The PDK used here is IHP SG13G2 with a modified .lib file: the timing, capacitance and power values were changed, while the .lef, .gds and wire RC files are unchanged. All results below are for the modified .lib, and differ from what the original PDK gives.

===== config.mk =====
export PLATFORM = ihp-sg13g2
export DESIGN_NAME = alu_issue
export DESIGN_NICKNAME = d
export VERILOG_FILES = /design/src/rtl/alu_issue_pkg.sv /design/src/rtl/alu_issue.sv
export SDC_FILE = /design/constraint.sdc
export NUM_CORES = 1
export LEC_CHECK = 0
export ABC_CLOCK_PERIOD_IN_PS = 4000
export BUFFER_PORTS_ARGS = -buffer_cell sg13g2_buf_2
export CAP_MARGIN = 0
export CORE_MARGIN = 20
export CORE_UTILIZATION = 30
export CTS_CLUSTER_DIAMETER = 200
export CTS_CLUSTER_SIZE = 4
export DETAILED_ROUTE_END_ITERATION = 7
export LIB_FILES = /design/modified/sg13g2_stdcell_typ_1p20V_25C.lib
export PLACE_DENSITY = 0.59
export SYNTH_ARGS = -nofsm -noshare
export SYNTH_HDL_FRONTEND = slang
export SYNTH_SLANG_ARGS = --single-unit
export TNS_END_PERCENT = 20

===== constraint.sdc =====
create_clock -name clk -period 4 [get_ports clk]
set_clock_uncertainty 0.1 [all_clocks]
set_input_delay 0.4 -clock clk [delete_from_list [all_inputs] [get_ports clk]]
set_output_delay 0.4 -clock clk [all_outputs]
set_load 0.01 [all_outputs]

===== src/rtl/alu_issue_pkg.sv =====
// Shared types for the ALU operand issue stage and its arithmetic unit.
// Latency: n/a (type definitions only).
// Backpressure: n/a.
package alu_issue_pkg;

    // Datapath word carried on operand buses.
    typedef logic [31:0] bus_t;

    // Arithmetic unit operation select; all-zero encoding is ADD.
    typedef enum logic [2:0] {
        OP_ADD = 3'd0,
        OP_SUB = 3'd1,
        OP_AND = 3'd2,
        OP_OR  = 3'd3,
        OP_XOR = 3'd4,
        OP_SLT = 3'd5,
        OP_SLL = 3'd6,
        OP_SRL = 3'd7
    } ula_oper_t;

endpackage


===== src/rtl/alu_issue.sv =====
// Operand issue stage: selects operand B, forwards writeback data, 2-entry in-order skid buffer.
// Latency: an operation pushed at edge N is presented (out_valid 1) after edge N.
// Backpressure: in_ready = count != 2 (registered only); a pop at full frees a slot the next cycle.
//
// Ports:
//   clk, rst            clock, asynchronous active-high reset
//   flush               synchronous discard of all buffered entries (wins over push/pop)
//   in_valid/in_ready   decode handshake; in_oper, in_rs_a/b, in_a/b, in_use_imm, in_imm payload
//   fwd_valid/rd/data   writeback bus used for capture and hold forwarding
//   out_valid/out_ready arithmetic-unit handshake; out_a, out_b, out_oper head-entry payload
module alu_issue
    import alu_issue_pkg::*;
#(
    parameter int REG_W = 5
) (
    input  logic             clk,
    input  logic             rst,
    input  logic             flush,
    input  logic             in_valid,
    output logic             in_ready,
    input  ula_oper_t        in_oper,
    input  logic [REG_W-1:0] in_rs_a,
    input  logic [REG_W-1:0] in_rs_b,
    input  bus_t             in_a,
    input  bus_t             in_b,
    input  logic             in_use_imm,
    input  bus_t             in_imm,
    input  logic             fwd_valid,
    input  logic [REG_W-1:0] fwd_rd,
    input  bus_t             fwd_data,
    output logic             out_valid,
    input  logic             out_ready,
    output bus_t             out_a,
    output bus_t             out_b,
    output ula_oper_t        out_oper
);

    // Two-slot storage, addressed by head pointer plus occupancy count.
    ula_oper_t        ent_oper    [2];
    bus_t             ent_a       [2];
    bus_t             ent_b       [2];
    logic [REG_W-1:0] ent_rs_a    [2];
    logic [REG_W-1:0] ent_rs_b    [2];
    logic             ent_use_imm [2];

    logic       head;
    logic [1:0] count;

    logic push;
    logic pop;
    logic wr_idx;
    logic fwd_live;
    bus_t cap_a;
    bus_t cap_b;

    logic [1:0] ent_vld;
    logic [1:0] held;
    logic [1:0] hit_a;
    logic [1:0] hit_b;

    assign in_ready  = (count != 2'd2);
    assign out_valid = (count != 2'd0);

    assign push = in_valid && in_ready;
    assign pop  = out_valid && out_ready;

    // (head + count) mod 2; only evaluated as a write target when count < 2.
    assign wr_idx = head ^ count[0];

    // Register 0 is hardwired and never a forwarding source.
    assign fwd_live = fwd_valid && (fwd_rd != '0);

    // Capture-time operand resolution for the incoming operation.
    always_comb begin
        cap_a = in_a;
        if (fwd_live && (fwd_rd == in_rs_a)) begin
            cap_a = fwd_data;
        end
        cap_b = in_b;
        if (in_use_imm) begin
            cap_b = in_imm;
        end else if (fwd_live && (fwd_rd == in_rs_b)) begin
            cap_b = fwd_data;
        end
    end

    // Hold forwarding applies to valid entries that stay in the buffer this cycle;
    // a popped entry leaves with its pre-edge operands.
    always_comb begin
        ent_vld = 2'b00;
        held    = 2'b00;
        hit_a   = 2'b00;
        hit_b   = 2'b00;
        for (int i = 0; i < 2; i++) begin
            ent_vld[i] = (count == 2'd2) || ((count == 2'd1) && (head == 1'(i)));
            held[i]    = ent_vld[i] && !(pop && (head == 1'(i)));
            hit_a[i]   = fwd_live && (fwd_rd == ent_rs_a[i]);
            hit_b[i]   = fwd_live && !ent_use_imm[i] && (fwd_rd == ent_rs_b[i]);
        end
    end

    always_ff @(posedge clk or posedge rst) begin
        if (rst) begin
            head  <= 1'b0;
            count <= 2'd0;
            for (int i = 0; i < 2; i++) begin
                ent_oper[i]    <= OP_ADD;
                ent_a[i]       <= '0;
                ent_b[i]       <= '0;
                ent_rs_a[i]    <= '0;
                ent_rs_b[i]    <= '0;
                ent_use_imm[i] <= 1'b0;
            end
        end else if (flush) begin
            // Payloads are left as they are; only occupancy is discarded.
            head  <= 1'b0;
            count <= 2'd0;
        end else begin
            // The push slot is never a held slot, so these writes never collide.
            for (int i = 0; i < 2; i++) begin
                if (held[i] && hit_a[i]) begin
                    ent_a[i] <= fwd_data;
                end
                if (held[i] && hit_b[i]) begin
                    ent_b[i] <= fwd_data;
                end
            end
            if (push) begin
                ent_oper[wr_idx]    <= in_oper;
                ent_a[wr_idx]       <= cap_a;
                ent_b[wr_idx]       <= cap_b;
                ent_rs_a[wr_idx]    <= in_rs_a;
                ent_rs_b[wr_idx]    <= in_rs_b;
                ent_use_imm[wr_idx] <= in_use_imm;
            end
            if (pop) begin
                head <= ~head;
            end
            case ({push, pop})
                2'b10:   count <= count + 2'd1;
                2'b01:   count <= count - 2'd1;
                default: count <= count;
            endcase
        end
    end

    // Head entry drives the arithmetic unit directly from registers.
    assign out_a    = ent_a[head];
    assign out_b    = ent_b[head];
    assign out_oper = ent_oper[head];

endmodule

===== ihp-sg13g2_excerpts/config.mk =====
# Excerpt of ihp-sg13g2/config.mk
# A value set with ?= is a default, which the design's own settings replace.
export DONT_USE_CELLS += \
sg13g2_lgcp_1 \
sg13g2_sighold \
sg13g2_slgcp_1 \
sg13g2_dfrbp_2
export IO_PLACER_V ?= Metal2
export IO_PLACER_H ?= Metal3
export MIN_ROUTING_LAYER    ?= Metal2
export MAX_ROUTING_LAYER    ?= Metal5

===== ihp-sg13g2_excerpts/tech.lef =====
# Excerpt of ihp-sg13g2/lef/sg13g2_tech.lef
LAYER Metal2
  TYPE ROUTING ;
  DIRECTION VERTICAL ;
  PITCH 0.48 ;
  WIDTH 0.20 ;
END Metal2
LAYER Metal3
  TYPE ROUTING ;
  DIRECTION HORIZONTAL ;
  PITCH 0.42 ;
  WIDTH 0.20 ;
END Metal3
LAYER Metal4
  TYPE ROUTING ;
  DIRECTION VERTICAL ;
  PITCH 0.48 ;
  WIDTH 0.20 ;
END Metal4
LAYER Metal5
  TYPE ROUTING ;
  DIRECTION HORIZONTAL ;
  PITCH 0.42 ;
  WIDTH 0.20 ;
END Metal5
# Excerpt of ihp-sg13g2/lef/sg13g2_stdcell.lef
SITE CoreSite
  CLASS CORE ;
  SIZE 0.48 BY 3.78 ;
END CoreSite

===== ihp-sg13g2_excerpts/setRC.tcl =====
# Excerpt of ihp-sg13g2/setRC.tcl
# kohm/um and pF/um, for estimates until the routed wires are extracted.
set_layer_rc -layer Metal2 -resistance 2.53519E-03 -capacitance 1.69121E-04
set_layer_rc -layer Metal3 -resistance 1.54329E-03 -capacitance 1.82832E-04
set_layer_rc -layer Metal4 -resistance 6.31424E-04 -capacitance 1.66454E-04
set_layer_rc -layer Metal5 -resistance 6.84051E-04 -capacitance 8.57431E-05
set_wire_rc -signal -resistance 2.07259E-03 -capacitance 1.73072E-04
set_wire_rc -clock -resistance 2.48603E-03 -capacitance 1.44812E-04

===== ihp-sg13g2_excerpts/modified/cells.lib =====
/* modified .lib (not the original values) */
/* An excerpt, not the whole library; the values are the modified ones that the flow read. Cells:
   for some kinds of gate, the type with the most total area after synthesis of the first run. Some
   cells of the worst setup path after layout of the first run are included. Some of that path's
   arcs have their delay table, with only the index points near the path's slews and loads. Of an
   arc's conditions, only those that set its delay on the path are kept. The other tables are
   samples, cut to their first index points. Everything else is left out. */
/* /design/modified/sg13g2_stdcell_typ_1p20V_25C.lib (modified) */
library (sg13g2_stdcell_typ_1p20V_25C) {
  delay_model : table_lookup;
  capacitive_load_unit (1,pf);
  leakage_power_unit : "1pW";
  time_unit : "1ns";
  voltage_unit : "1V";
  input_threshold_pct_fall : 50;
  input_threshold_pct_rise : 50;
  nom_voltage : 1.2;
  output_threshold_pct_fall : 50;
  output_threshold_pct_rise : 50;
  slew_lower_threshold_pct_fall : 20;
  slew_lower_threshold_pct_rise : 20;
  slew_upper_threshold_pct_fall : 80;
  slew_upper_threshold_pct_rise : 80;
  power_lut_template (POWER_7x7ds1) {
    variable_1 : input_transition_time;
    variable_2 : total_output_net_capacitance;
  }
  lu_table_template (TIMING_DELAY_7x7ds1) {
    variable_1 : input_net_transition;
    variable_2 : total_output_net_capacitance;
  }
  power_lut_template (passive_POWER_7x1ds1) {
    variable_1 : input_transition_time;
  }
  cell (sg13g2_a21o_1) {
    area : 12.7008;
    pin (X) {
      direction : "output";
      function : "((A1*A2)+B1)";
      timing () {
        related_pin : "B1";
        timing_sense : positive_unate;
        timing_type : combinational;
        when : "(A1 * !A2)";
        cell_rise (TIMING_DELAY_7x7ds1) {
          index_1 ("0.174, 0.3294");
          index_2 ("0.001, 0.0234");
          values ( \
            "0.100626, 0.165895", \
            "0.128203, 0.197895" \
          );
        }
      }
    }
    pin (A1) {
      direction : "input";
      capacitance : 0.00304369;
    }
    pin (A2) {
      direction : "input";
      capacitance : 0.00314422;
    }
    pin (B1) {
      direction : "input";
      capacitance : 0.00294743;
    }
  }
  cell (sg13g2_a221oi_1) {
    area : 14.5152;
    cell_leakage_power : 157.856;
    pin (Y) {
      direction : "output";
      function : "!((A1*A2)+(B1*B2)+C1)";
      internal_power () {
        related_pin : "C1";
        rise_power (POWER_7x7ds1) {
          index_1 ("0.0186, 0.0966");
          index_2 ("0.001, 0.0234");
          values ( \
            "0.00337672, 0.00365984", \
            "0.0032469, 0.0034433" \
          );
        }
      }
    }
    pin (A1) {
      direction : "input";
      capacitance : 0.00332254;
    }
    pin (A2) {
      direction : "input";
      capacitance : 0.00336277;
    }
    pin (B1) {
      direction : "input";
      capacitance : 0.00327547;
    }
    pin (B2) {
      direction : "input";
      capacitance : 0.00338306;
    }
    pin (C1) {
      direction : "input";
      capacitance : 0.00319861;
    }
  }
  cell (sg13g2_and2_1) {
    area : 9.072;
    cell_leakage_power : 136.234;
    pin (X) {
      direction : "output";
      function : "(A*B)";
      timing () {
        related_pin : "A";
        timing_sense : positive_unate;
        timing_type : combinational;
        cell_rise (TIMING_DELAY_7x7ds1) {
          index_1 ("0.0186, 0.0966, 0.174");
          index_2 ("0.001, 0.0234, 0.039");
          values ( \
            "0.0583418, 0.118872, 0.157331", \
            "0.0866687, 0.148056, 0.186447", \
            "0.105258, 0.167372, 0.205962" \
          );
        }
      }
    }
    pin (A) {
      direction : "input";
      capacitance : 0.00213575;
    }
    pin (B) {
      direction : "input";
      capacitance : 0.00213034;
    }
  }
  cell (sg13g2_buf_1) {
    area : 7.2576;
    cell_leakage_power : 131.277;
    pin (X) {
      direction : "output";
      function : "A";
      timing () {
        related_pin : "A";
        timing_sense : positive_unate;
        timing_type : combinational;
        cell_rise (TIMING_DELAY_7x7ds1) {
          index_1 ("0.0186, 0.0966, 0.174, 0.3294");
          index_2 ("0.001, 0.0234, 0.039, 0.0648");
          values ( \
            "0.0332996, 0.0772611, 0.106457, 0.154649", \
            "0.0555928, 0.0999828, 0.129226, 0.177342", \
            "0.069538, 0.114422, 0.14361, 0.191807", \
            "0.0890484, 0.135812, 0.164945, 0.212924" \
          );
        }
      }
    }
    pin (A) {
      direction : "input";
      capacitance : 0.00190125;
    }
  }
  cell (sg13g2_dfrbpq_1) {
    area : 48.9888;
    cell_leakage_power : 306.31;
    pin (Q) {
      direction : "output";
      function : "IQ";
      timing () {
        related_pin : "CLK";
        timing_sense : non_unate;
        timing_type : rising_edge;
        cell_rise (TIMING_DELAY_7x7ds1) {
          index_1 ("0.0186, 0.0966");
          index_2 ("0.001, 0.0234");
          values ( \
            "0.140681, 0.1994", \
            "0.174495, 0.233732" \
          );
        }
      }
    }
    pin (CLK) {
      direction : "input";
      capacitance : 0.00301895;
      internal_power () {
        rise_power (passive_POWER_7x1ds1) {
          index_1 ("0.0186, 0.0966, 0.174");
          values ( \
            "0.012041, 0.0116199, 0.0116487" \
          );
        }
      }
    }
    pin (D) {
      direction : "input";
      capacitance : 0.00154739;
    }
    pin (RESET_B) {
      direction : "input";
      capacitance : 0.00554446;
    }
    ff (IQ,IQN) {
      clear : "RESET_B'";
      clocked_on : "CLK";
      next_state : "D";
    }
  }
  cell (sg13g2_inv_1) {
    area : 5.4432;
    cell_leakage_power : 36.5419;
    pin (Y) {
      direction : "output";
      function : "!(A)";
      timing () {
        related_pin : "A";
        timing_sense : negative_unate;
        timing_type : combinational;
        cell_rise (TIMING_DELAY_7x7ds1) {
          index_1 ("0.0186, 0.0966");
          index_2 ("0.001, 0.0234");
          values ( \
            "0.0160405, 0.0662196", \
            "0.0310701, 0.0993556" \
          );
        }
      }
    }
    pin (A) {
      direction : "input";
      capacitance : 0.00220794;
    }
  }
  cell (sg13g2_mux2_1) {
    area : 18.144;
    cell_leakage_power : 216.778;
    pin (X) {
      direction : "output";
      function : "(!S*A0)+(S*A1)";
      timing () {
        related_pin : "A0";
        timing_sense : positive_unate;
        timing_type : combinational;
        cell_rise (TIMING_DELAY_7x7ds1) {
          index_1 ("0.0186, 0.0966");
          index_2 ("0.001, 0.0234, 0.039");
          values ( \
            "0.0668757, 0.126655, 0.16423", \
            "0.0969375, 0.156998, 0.194655" \
          );
        }
      }
      internal_power () {
        related_pin : "S";
        rise_power (POWER_7x7ds1) {
          index_1 ("0.0186, 0.0966");
          index_2 ("0.001, 0.0234, 0.039");
          values ( \
            "0.0111644, 0.0116326, 0.0116664", \
            "0.0110521, 0.0114965, 0.0115683" \
          );
        }
      }
    }
    pin (A0) {
      direction : "input";
      capacitance : 0.0025303;
    }
    pin (A1) {
      direction : "input";
      capacitance : 0.002625;
    }
    pin (S) {
      direction : "input";
      capacitance : 0.00459578;
    }
  }
  cell (sg13g2_nand2_1) {
    area : 7.2576;
    cell_leakage_power : 58.4968;
    pin (Y) {
      direction : "output";
      function : "!(A*B)";
      timing () {
        related_pin : "A";
        timing_sense : negative_unate;
        timing_type : combinational;
        cell_rise (TIMING_DELAY_7x7ds1) {
          index_1 ("0.0186, 0.0966, 0.174");
          index_2 ("0.001, 0.0234");
          values ( \
            "0.0147667, 0.0564592", \
            "0.0284086, 0.0841834", \
            "0.0352165, 0.10615" \
          );
        }
      }
    }
    pin (A) {
      direction : "input";
      capacitance : 0.00323224;
    }
    pin (B) {
      direction : "input";
      capacitance : 0.00333549;
    }
  }
  cell (sg13g2_nor2_1) {
    area : 7.2576;
    cell_leakage_power : 77.9481;
    pin (Y) {
      direction : "output";
      function : "!(A+B)";
    }
    pin (A) {
      direction : "input";
      capacitance : 0.00316231;
    }
    pin (B) {
      direction : "input";
      capacitance : 0.00303582;
    }
  }
  cell (sg13g2_nor4_2) {
    area : 21.7728;
    pin (Y) {
      direction : "output";
      function : "!(A+B+C+D)";
      timing () {
        related_pin : "A";
        timing_sense : negative_unate;
        timing_type : combinational;
        cell_rise (TIMING_DELAY_7x7ds1) {
          index_1 ("0.0186, 0.0966, 0.174");
          index_2 ("0.001, 0.0468");
          values ( \
            "0.0967475, 0.335919", \
            "0.118894, 0.358544", \
            "0.133383, 0.375539" \
          );
        }
      }
    }
    pin (A) {
      direction : "input";
      capacitance : 0.00598924;
    }
    pin (B) {
      direction : "input";
      capacitance : 0.00594585;
    }
    pin (C) {
      direction : "input";
      capacitance : 0.00589894;
    }
    pin (D) {
      direction : "input";
      capacitance : 0.00575533;
    }
  }
  cell (sg13g2_o21ai_1) {
    area : 9.072;
    cell_leakage_power : 69.652;
    pin (Y) {
      direction : "output";
      function : "!((A1+A2)*B1)";
      timing () {
        related_pin : "A1";
        timing_sense : negative_unate;
        timing_type : combinational;
        cell_rise (TIMING_DELAY_7x7ds1) {
          index_1 ("0.0186, 0.0966, 0.174");
          index_2 ("0.001, 0.0234");
          values ( \
            "0.0614942, 0.205737", \
            "0.0877204, 0.235549", \
            "0.104773, 0.261064" \
          );
        }
      }
    }
    pin (A1) {
      direction : "input";
      capacitance : 0.00350641;
    }
    pin (A2) {
      direction : "input";
      capacitance : 0.00347422;
    }
    pin (B1) {
      direction : "input";
      capacitance : 0.00333802;
    }
  }
  cell (sg13g2_or4_1) {
    area : 14.5152;
    cell_leakage_power : 76.9476;
    pin (X) {
      direction : "output";
      function : "(A+B+C+D)";
      timing () {
        related_pin : "A";
        timing_sense : positive_unate;
        timing_type : combinational;
        cell_rise (TIMING_DELAY_7x7ds1) {
          index_1 ("0.0186, 0.0966");
          index_2 ("0.001, 0.0234, 0.039");
          values ( \
            "0.0439075, 0.0891742, 0.117894", \
            "0.0719095, 0.117077, 0.145807" \
          );
        }
      }
    }
    pin (A) {
      direction : "input";
      capacitance : 0.0020444;
    }
    pin (B) {
      direction : "input";
      capacitance : 0.00197275;
    }
    pin (C) {
      direction : "input";
      capacitance : 0.00194687;
    }
    pin (D) {
      direction : "input";
      capacitance : 0.00188201;
    }
  }
  cell (sg13g2_xnor2_1) {
    area : 14.5152;
    cell_leakage_power : 227.877;
    pin (Y) {
      direction : "output";
      function : "!(A^B)";
      timing () {
        related_pin : "A";
        timing_sense : non_unate;
        timing_type : combinational;
        cell_rise (TIMING_DELAY_7x7ds1) {
          index_1 ("0.0186, 0.0966");
          index_2 ("0.001, 0.0234, 0.039");
          values ( \
            "0.0353575, 0.12117, 0.179626", \
            "0.0532596, 0.142079, 0.200771" \
          );
        }
      }
    }
    pin (A) {
      direction : "input";
      capacitance : 0.0047223;
    }
    pin (B) {
      direction : "input";
      capacitance : 0.00427418;
    }
  }
}

(results with the modified .lib)
Word level (Yosys, flattened, before mapping) --
Cells that the tools add are included.
Word-level totals: register bits 159, bits of input ports 153, output and inout bits 69, word-level logic and storage cells 108
Operators by class: reduce and logical (&&, ||, !) cells 33, multiplexer cells 40, bitwise gates (word level) 5, add/subtract/negate cells 2, magnitude comparators 3, equal/unequal tests 11
Operator list (count):
- $mux W32 | 18
- $bwmux W64 | 2
- $mux W64 | 2
- $demux W32 S1 | 1
- $eq A5 B5 Y1 | 6
- $logic_and A1 B1 Y1 | 22
- $bwmux W10 | 2
- $mux W3 | 4
- $bwmux W6 | 1
- $demux W5 S1 | 1
- $mux W5 | 1
- $reduce_bool A5 Y1 | 1
- $eq A2 B1 Y1 const B | 2
- $eq A2 B2 Y1 const B | 2
- $ge A2 B2 Y1 const B | 2
- $logic_not A1 Y1 | 4
- $not A1 Y2 | 2
- $pmux W2 S2 | 1
- $reduce_bool A2 Y1 | 2
- $demux W3 S1 | 1
- $mux W1 | 3
- $reduce_bool A3 Y1 | 1
- $add A2 B1 Y2 const B | 1
- $bwmux W2 | 1
- 9 further kinds | 11

Logic depth before layout (Yosys ltp) --
Gate-level depths: netlist of the first run.
depth in word-level cells 10, depth in mapped cells 10, gate-level depth less buffers 5

Least setup slack after synthesis of the first run --
Ideal clock, no wire load.
path type input port to flip-flop, from input fwd_rd[4], to register ent_b[42] in the netlist's numbering, setup slack 2.585 ns, buffers on the path 3, cell stages on the path 8, library setup time 0.123 ns, arrival time 1.192 ns, cells stage by stage buf_2 nor4_2 a21oi_1 nand4_1 buf_1 buf_1 mux2_1 a221oi_1
On the way: longest elaborated chain between the ends 9, elaborated cells between the ends (all ways) 14, classes of those cells 2 x eq/ne; 6 x mux; 6 x reduce/logical
Ends and longest elaborated chain:
- start: declaration | RTL line alu_issue.sv:29 | input logic [REG_W-1:0] fwd_rd,
- $reduce_bool A5 Y1 | RTL line alu_issue.sv:71 | assign fwd_live = fwd_valid && (fwd_rd != '0);
- $logic_and A1 B1 Y1 | RTL line alu_issue.sv:71
- $logic_and A1 B1 Y1 (2 in series) | RTL line alu_issue.sv:98 | hit_b[i] = fwd_live && !ent_use_imm[i] && (fwd_rd == ent_rs_b[i]);
- $logic_and A1 B1 Y1 | RTL line alu_issue.sv:124 | if (held[i] && hit_b[i]) begin
- $mux W32 | RTL line alu_issue.sv:124
- $mux W32 | RTL line alu_issue.sv:114 | end else if (flush) begin
- $bwmux W64 | RTL line alu_issue.sv:131 | ent_b[wr_idx] <= cap_b;
- $mux W64 * | RTL line alu_issue.sv:128 | if (push) begin
- end signal: indexed assignment | RTL line alu_issue.sv:125 | ent_b[i] <= fwd_data;
- end signal: indexed assignment | RTL line alu_issue.sv:131
- end: declaration | RTL line alu_issue.sv:41 | bus_t ent_b [2];
Every way passes the cells marked *; elsewhere a longest branch is shown, timed or not. The select of a mux whose other input is x is not followed. A chain may end at the register's enable or synchronous reset.

Final worst setup path of the first run --
from register count[1], to register ent_a[55] in the netlist's numbering
On the way: longest elaborated chain between the ends 10, elaborated cells between the ends (all ways) 16, classes of those cells 3 x eq/ne; 4 x mux; 9 x reduce/logical
Ends and longest elaborated chain:
- start: declaration | RTL line alu_issue.sv:47 | logic [1:0] count;
- start signal: assignment | RTL line alu_issue.sv:140 | 2'b10: count <= count + 2'd1;
- start signal: assignment | RTL line alu_issue.sv:141 | 2'b01: count <= count - 2'd1;
- start signal: assignment | RTL line alu_issue.sv:142 | default: count <= count;
- $reduce_bool A2 Y1 | RTL line alu_issue.sv:62 | assign out_valid = (count != 2'd0);
- $logic_and A1 B1 Y1 | RTL line alu_issue.sv:65 | assign pop = out_valid && out_ready;
- $logic_and A1 B1 Y1 | RTL line alu_issue.sv:96 | held[i] = ent_vld[i] && !(pop && (head == 1'(i)));
- $logic_not A1 Y1 | RTL line alu_issue.sv:96
- $logic_and A1 B1 Y1 | RTL line alu_issue.sv:96
- $logic_and A1 B1 Y1 | RTL line alu_issue.sv:121 | if (held[i] && hit_a[i]) begin
- $mux W32 | RTL line alu_issue.sv:121
- $mux W32 | RTL line alu_issue.sv:114
- $bwmux W64 | RTL line alu_issue.sv:130 | ent_a[wr_idx] <= cap_a;
- $mux W64 * | RTL line alu_issue.sv:128
- end signal: indexed assignment | RTL line alu_issue.sv:122 | ent_a[i] <= fwd_data;
- end signal: indexed assignment | RTL line alu_issue.sv:130
- end: declaration | RTL line alu_issue.sv:40 | bus_t ent_a [2];
Marked as above.

The excerpt's cells in the synthesized netlist of the first run --
Cells by type:
- dfrbpq_1 | count 159, total area 7789.2 um2
- a221oi_1 | count 129, total area 1872.5 um2
- mux2_1 | count 99, total area 1796.3 um2
- nor2_1 | count 135, total area 979.8 um2
- inv_1 | count 131, total area 713.1 um2
- buf_1 | count 69, total area 500.8 um2
- xnor2_1 | count 22, total area 319.3 um2
- o21ai_1 | count 32, total area 290.3 um2
- nand2_1 | count 37, total area 268.5 um2
- a21o_1 | count 4, total area 50.8 um2
- nor4_2 | count 2, total area 43.5 um2
- or4_1 | count 2, total area 29.0 um2
- and2_1 | count 1, total area 9.1 um2
- types not in the excerpt (15) | count 229, total area 2200.8 um2
- all cells | count 1051, total area 16863.0 um2

Worst setup path after layout of the first run, arc by arc --
With extracted wires. A load is pins plus wire; the timer also models wire resistance, so a delay can differ from the table's value at that load.
Launch: path type flip-flop to flip-flop, clock arrival at the launching flip-flop 0.2181 ns
Arc by arc:
- dfrbpq_1 | arc CLK to Q, edges rise to rise, input wire delay 0.0000 ns, input transition 0.0175 ns, fanout 5, load capacitance 0.0232 pF, arc delay 0.1982 ns
- nor2b_2 | arc B_N to Y, edges rise to rise, input wire delay 0.0002 ns, input transition 0.0903 ns, fanout 4, load capacitance 0.0201 pF, arc delay 0.1478 ns
- a22oi_1 | arc A1 to Y, edges rise to fall, input wire delay 0.0003 ns, input transition 0.0891 ns, fanout 2, load capacitance 0.0143 pF, arc delay 0.1254 ns
- nor4_2 | arc A to Y, edges fall to rise, input wire delay 0.0002 ns, input transition 0.1026 ns, fanout 6, load capacitance 0.0354 pF, arc delay 0.2996 ns
- a21o_1 | arc B1 to X, edges rise to rise, input wire delay 0.0007 ns, input transition 0.2991 ns, fanout 4, load capacitance 0.0183 pF, arc delay 0.1757 ns
- buf_1 | arc A to X, edges rise to rise, input wire delay 0.0002 ns, input transition 0.0826 ns, fanout 7, load capacitance 0.0365 pF, arc delay 0.1200 ns
- buf_1 | arc A to X, edges rise to rise, input wire delay 0.0005 ns, input transition 0.1035 ns, fanout 6, load capacitance 0.0285 pF, arc delay 0.1107 ns
- buf_1 | arc A to X, edges rise to rise, input wire delay 0.0004 ns, input transition 0.0820 ns, fanout 5, load capacitance 0.0223 pF, arc delay 0.0934 ns
- buf_1 | arc A to X, edges rise to rise, input wire delay 0.0002 ns, input transition 0.0659 ns, fanout 7, load capacitance 0.0337 pF, arc delay 0.1100 ns
- buf_1 | arc A to X, edges rise to rise, input wire delay 0.0006 ns, input transition 0.0958 ns, fanout 8, load capacitance 0.0418 pF, arc delay 0.1338 ns
- a221oi_1 | arc A2 to Y, edges rise to fall, input wire delay 0.0006 ns, input transition 0.1173 ns, fanout 1, load capacitance 0.0032 pF, arc delay 0.0976 ns
End of the path: arrival time 1.8346 ns, required time 3.9967 ns, setup slack 2.1621 ns

(results with the modified .lib)
==> results of run 1 <==
-- tightest hold or removal path, delay by kind of cell, from the launching register on --
family / cells / cell delay [ps]
compound gates: 1 / 50
buf+inv: 1 / 20
flops: 1 / 150
-- cell usage after synthesis (all sizes together) --
library cell,n
nand2b,6
nand4,3
a21oi,68
buf,99
a22oi,2
nor2,136
dfrbpq,159
or2,2
nor3,50
nor2b,54
nand2,37
xor2,8
nand3,3
inv,131
a21o,4
or4,2
and2,1
xnor2,22
nor4,4
mux2,99
o21ai,32
a221oi,129
-- worst paths after layout --
path                            slack (ps)          end  depth (start not counted)       from
max in group asynchronous             2810    ent_a[51]                          6        rst
min in group asynchronous              310  ent_rs_a[3]                          2        rst
worst min-delay path                   160    ent_a[22]                          2  ent_a[22]
worst max-delay path                  2160    ent_a[55]                         10   count[1]
worst max register to register        2160    ent_a[55]                         10   count[1]
worst min register to register         160    ent_a[22]                          2  ent_a[22]
-- final cells by class --
cell class              instances  area share [%]
multi-input cells             662            36.6
flip-flops and latches        159            37.8
repair buffers                365            14.8
inverters                     131            3.46
clock buffers                  50            7.37
-- cells by family after synthesis --
family,after synthesis
buffers and inverters,230
AND/OR/NAND/NOR,298
multiplexers,99
XOR/XNOR,30
flip-flops,159
AO/OA/AOI/OAI,235
-- cells in the final DEF, fill, tap and decap left out, types with 3 or more instances in the layout --
master    synthesis  layout
mux2_1           99      99
nand4_1           3       3
nor2b_2           4       4
nand3_1           3       3
buf_8             2      33
buf_1            69     144
buf_16            0      16
a21o_1            4       4
a221oi_1        129     129
nor3_1           50      50
buf_2            24     221
xor2_1            8       8
nor2b_1          50      50
xnor2_1          22      22
a21oi_1          68      68
nand2b_1          6       6
nor2_1          135     135
dfrbpq_1        159     159
nand2_1          37      37
inv_1           131     131
o21ai_1          32      32
-- metrics by stage --
step                setup slack (ps)  hold slack (ps)  instances  area [um^2]
finish                          2160              158       1367        20600
global route                    1980              172       1367        20600
detailed placement              1960              155       1317        19100
CTS                             2110              160       1367        20600
global placement                2000              151       1317        19100
floorplan                       1050              143       1051        16900
-- power breakdown --
group          switching (uW)  internal (uW)  total [uW]
combinational             504            611        1120
clock                     530           1830        2360
sequential                117           2900        3020
total                    1150           5340        6500
-- layer usage --
layer | global-route usage [%] | wire (um)
Metal4 | 0.123 | 1520
Metal3 | 13.3 | 21900
Metal5 | 0 | 0
Metal2 | 18.8 | 23500
-- flip-flops by register name, indices dropped and copies added (netlist names) --
name and flops:
ent_b 64, ent_use_imm 2, ent_rs_b 10, ent_a 64, ent_oper 6, head 1, count 2, ent_rs_a 10
==> flow_summary.ini, run 1 <==
[worst_setup_path]
crit_buf_inv = 5
cp_slowest_stage_delay_ps = 300
cp.arrival_ps = 1830
cp-end-kind = register
crit_path_frequent_cell = buf_1
cpMaxStageDelayCell = nor4_2
cp-start-kind = register
crit_fanout = 8
worstPathCellList = nor2b_2, a22oi_1, nor4_2, a21o_1, buf_1, buf_1, buf_1, buf_1, buf_1, a221oi_1
worstPathRequired_ps = 4000
path_class = register to register
cp_top_family = buffers and inverters

[grt]
grt_max_degree = 17
first_global_vias = 9133
antenna_found_initial = 0
grt_overflow = 0
grt_pass1_wl_um = 68600
track_usage_pct = 7.92

[die]
fp.dieArea_um2 = 76800
core_region_area_um2 = 55500
die_w_um = 277
start_util_pct = 30.4
nWellTaps = 0
rows = 62
die_h_um = 277
ios = 222

[flow_run]
max_cap_violations = 0

[synth]
synth_comb_area_leader = compound AO/OA/AOI/OAI gates
synth_top_area_cell = dfrbpq_1
yosysWarnings = 1
seq_area_frac_synth_pct = 46.2
synth_xor_area_share_pct = 2.58
synth_compound_area_share_pct = 16.9
synthMuxAreaShare_pct = 10.7
synth-seq-cells = 159
netlist_area_um2 = 16900
netlist_top_cells_area = dfrbpq_1, a221oi_1, mux2_1, nor2_1, inv_1
synth_cell_type_count = 28
synth_area_per_cell_um2 = 16.0
syn-instance-count = 1051
synth_top_area_share_pct = 46.2
syn_nets = 1204
synth_simple_gate_area_share_pct = 14.5

[sta]
drv_fanout = 1
rsz0062_at_grt = false
fin_crit_sh_pct = 45.9
setup_violations = 0
slew_headroom_pct = 87.3
fmax_mhz = 544
tightestPinTransition_ps = 320
hold_violations = 0
fin_setup_tns_ps = 0
drv_slew = 0
post-route-min-period_ps = 1840

[layout]
fin_nets = 1521
num_antenna_cells = 0
multi_input_area_um2 = 7540
area_growth_pct = 22.2
regArea_um2 = 7790
layout-drive-gt1-share_pct = 20.3
fillers = 3569
final_util_pct = 37.2

[detailed_routing]
vias_per_cell = 6.30
wl_um = 46900
vias = 8610
routedWlPerCell_um = 34.3
drt_pass1_iterations = 5
detail-route-antenna-nets = 0
drtIter0Drc = 557
drc = 0

[place]
portBuffers = 221
gp_routability_congestion = 0.533
dp_hpwl_um = 38700

[clock_network]
post-cts-setup-buffers = 0
htreeDepth = 5
clockBufferDepth = 3
root_buffer = buf_8
ctsResizeCount = 0
cts_made_buffers = 49
path_clk_slew_ps = 20
cts_sinks = 159
cts_tree = built
postCtsHoldBufs = 0
clkLatencyLatePin_ps = 220

[status]
status = finished, violations left
violations = max-fanout violations

[power]
p_total_uw = 6500
powerDensity_nw_per_um2 = 315
vdd_drop_max_uv = 12000
leakagePower_uw = 1.86

[worst_hold_path]
min_path_type = register to register
Note: power is estimated with default switching activity, not from simulation.
==> run 2, diff against run 1 <==
ABC_CLOCK_PERIOD_IN_PS = 1500   (was 4000)
PLACE_DENSITY = 0.61   (was 0.59)
clock period = 1.5 ns   (was 4 ns; I/O delays follow)
(results with the modified .lib)
==> flow_summary.ini, run 2 (synthesis results as in run 1) <==
[worst_setup_path]
cp_slowest_stage_delay_ps = 240
path_class = register to register
rrSetupSlack_ps = 80
timing.reg2reg.worst_path_depth = 6
cp.arrival_ps = 1400
worstPathCellList = nor2b_2, a22oi_1, nor4_1, nor2_1, buf_1, a221oi_1
worstReg2RegEnd = ent_a[19]
crit_fanout = 8
cp-start-kind = register
crit_buf_inv = 1
cpMaxStageDelayCell = nor4_1
cp-end-kind = register
cp_top_family = simple AND/OR/NAND/NOR gates
worstPathRequired_ps = 1480
r2r-start = count[1]

[sta]
post-route-min-period_ps = 1420
slew_headroom_pct = 89.3
fin_setup_tns_ps = 0
tightestPinTransition_ps = 268
rsz0062_at_grt = false
fin_crit_sh_pct = 94.6
drv_slew = 0
setup_ws_ps = 80.6
hold_violations = 0
drv_fanout = 1
setup_violations = 0
fmax_mhz = 705

[grt]
track_usage_pct = 8.25
use_metal2_pct = 19.6
first_global_vias = 9503
grt_util_metal4_pct = 0.263
metal3_usage_pct = 13.8
grt_pass1_wl_um = 71800
globalRoute.busiestLayer = Metal2
antenna_found_initial = 0
grt_overflow = 0
grt_max_degree = 17

[power]
pwr-share-comb_pct = 18.2
powerDensity_nw_per_um2 = 803
internal_power_uw = 14400
vdd_drop_max_uv = 16900
leakagePower_uw = 1.84
power_frac_seq_pct = 46.0
power_frac_clock_pct = 35.8
switchingPower_uw = 3100
swShare_pct = 17.7

[clock_network]
cts_tree = built
path_clk_slew_ps = 20
clkLatencyLatePin_ps = 220
htreeDepth = 5
clockBufferDepth = 3
root_buffer = buf_8
cts_sinks = 159
cts_made_buffers = 49

[die]
die_h_um = 277
rows = 62
core_region_area_um2 = 55500
nWellTaps = 0
start_util_pct = 30.4
ios = 222
die_w_um = 277
fp.dieArea_um2 = 76800

[detailed_routing]
detail-route-antenna-nets = 0
wl_um = 48800
drc = 0
drtIter0Drc = 610
vias_per_cell = 6.29
routedWlPerCell_um = 33.7
vias = 9104
drt_pass1_iterations = 4

[place]
gp_routability_congestion = 0.549
pre_cts_ws_ps = 34.6
portBuffers = 221
dp_hpwl_um = 39500

[layout]
top_regs = ent_a: 64 flops, ent_b: 64 flops
area_growth_pct = 29.3
fillers = 3497
final_cell_mix = buf_2, dfrbpq_1, buf_1
num_antenna_cells = 0
layout-drive-gt1-share_pct = 21.0
final_util_pct = 39.3
final_common_cell = buf_2
fin_nets = 1602

[status]
status = finished, violations left
violations = max-fanout violations

[worst_hold_path]
min_path_type = input port to register
min_path_cells = 3
worstHoldEndpoint = ent_a[20]
worstHoldStart = in_a[20]

[flow_run]
max_cap_violations = 0
==> run 2: through the flow <==
stage                     instance area (um^2)  total power [uW]  instances  hold WS (ps)
after floorplan                          16900              9760       1051           143
after global placement                   19300             11100       1336           152
after detailed placement                 19300             11100       1336           155
after CTS                                21800             17600       1446          3.26
after global routing                     21800             18100       1448          5.89
final                                    21800             17500       1448          32.8
==> run 2: cell type report <==
class	instances	area, um^2	share of cell area [%]
sequential	159	7790	35.7
multi-input combinational	662	7540	34.6
timing repair buffer	446	4230	19.4
clock buffer	50	1520	6.97
inverter	131	719	3.30
==> run 2: how the worst max path moves through the flow <==
stage,cells past startpoint,endpoint,start
2_1_floorplan,8,ent_b[42],fwd_rd[4]
3_3_place_gp,7,ent_b[2],fwd_rd[1]
3_5_place_dp,7,ent_b[58],in_rs_b[0]
4_1_cts,7,out_oper[0],head
5_1_grt,6,ent_a[19],count[1]
6_report,6,ent_a[19],count[1]
==> run 2: power groups by stage <==
stage | clock network, uW | logic, uW | registers, uW
after detailed placement | 0 | 3040 | 8080
after CTS | 6290 | 3210 | 8050
after global routing | 6490 | 3470 | 8140
final | 6270 | 3190 | 8050
after floorplan | 0 | 1790 | 7970
after global placement | 0 | 3030 | 8050
==> run 2: repair_timing <==
item | 4_1_cts | 5_1_grt
cloned | 0 | 0
resized for setup | 5 | 5
pin swaps | 0 | 1
endpoints found under the setup margin | 18 | 62
hold buffers | 60 | 0
setup buffers | 0 | 2
endpoints found under the hold margin | 108 | 0
==> run 2: metal layers <==
layer,wire length (um),vias to the layer above
Metal1,-,4580
Metal2,24100,4258
Metal3,22800,264
Metal4,1940,2
Metal5,18,-
==> run 2: worst register-to-register path, delay by kind of cell, from the launching register on <==
family | cells | stage delay, ps
AND/OR/NAND/NOR | 3 | 560
buffers and inverters | 1 | 140
flip-flops | 1 | 200
AO/OA/AOI/OAI | 2 | 280
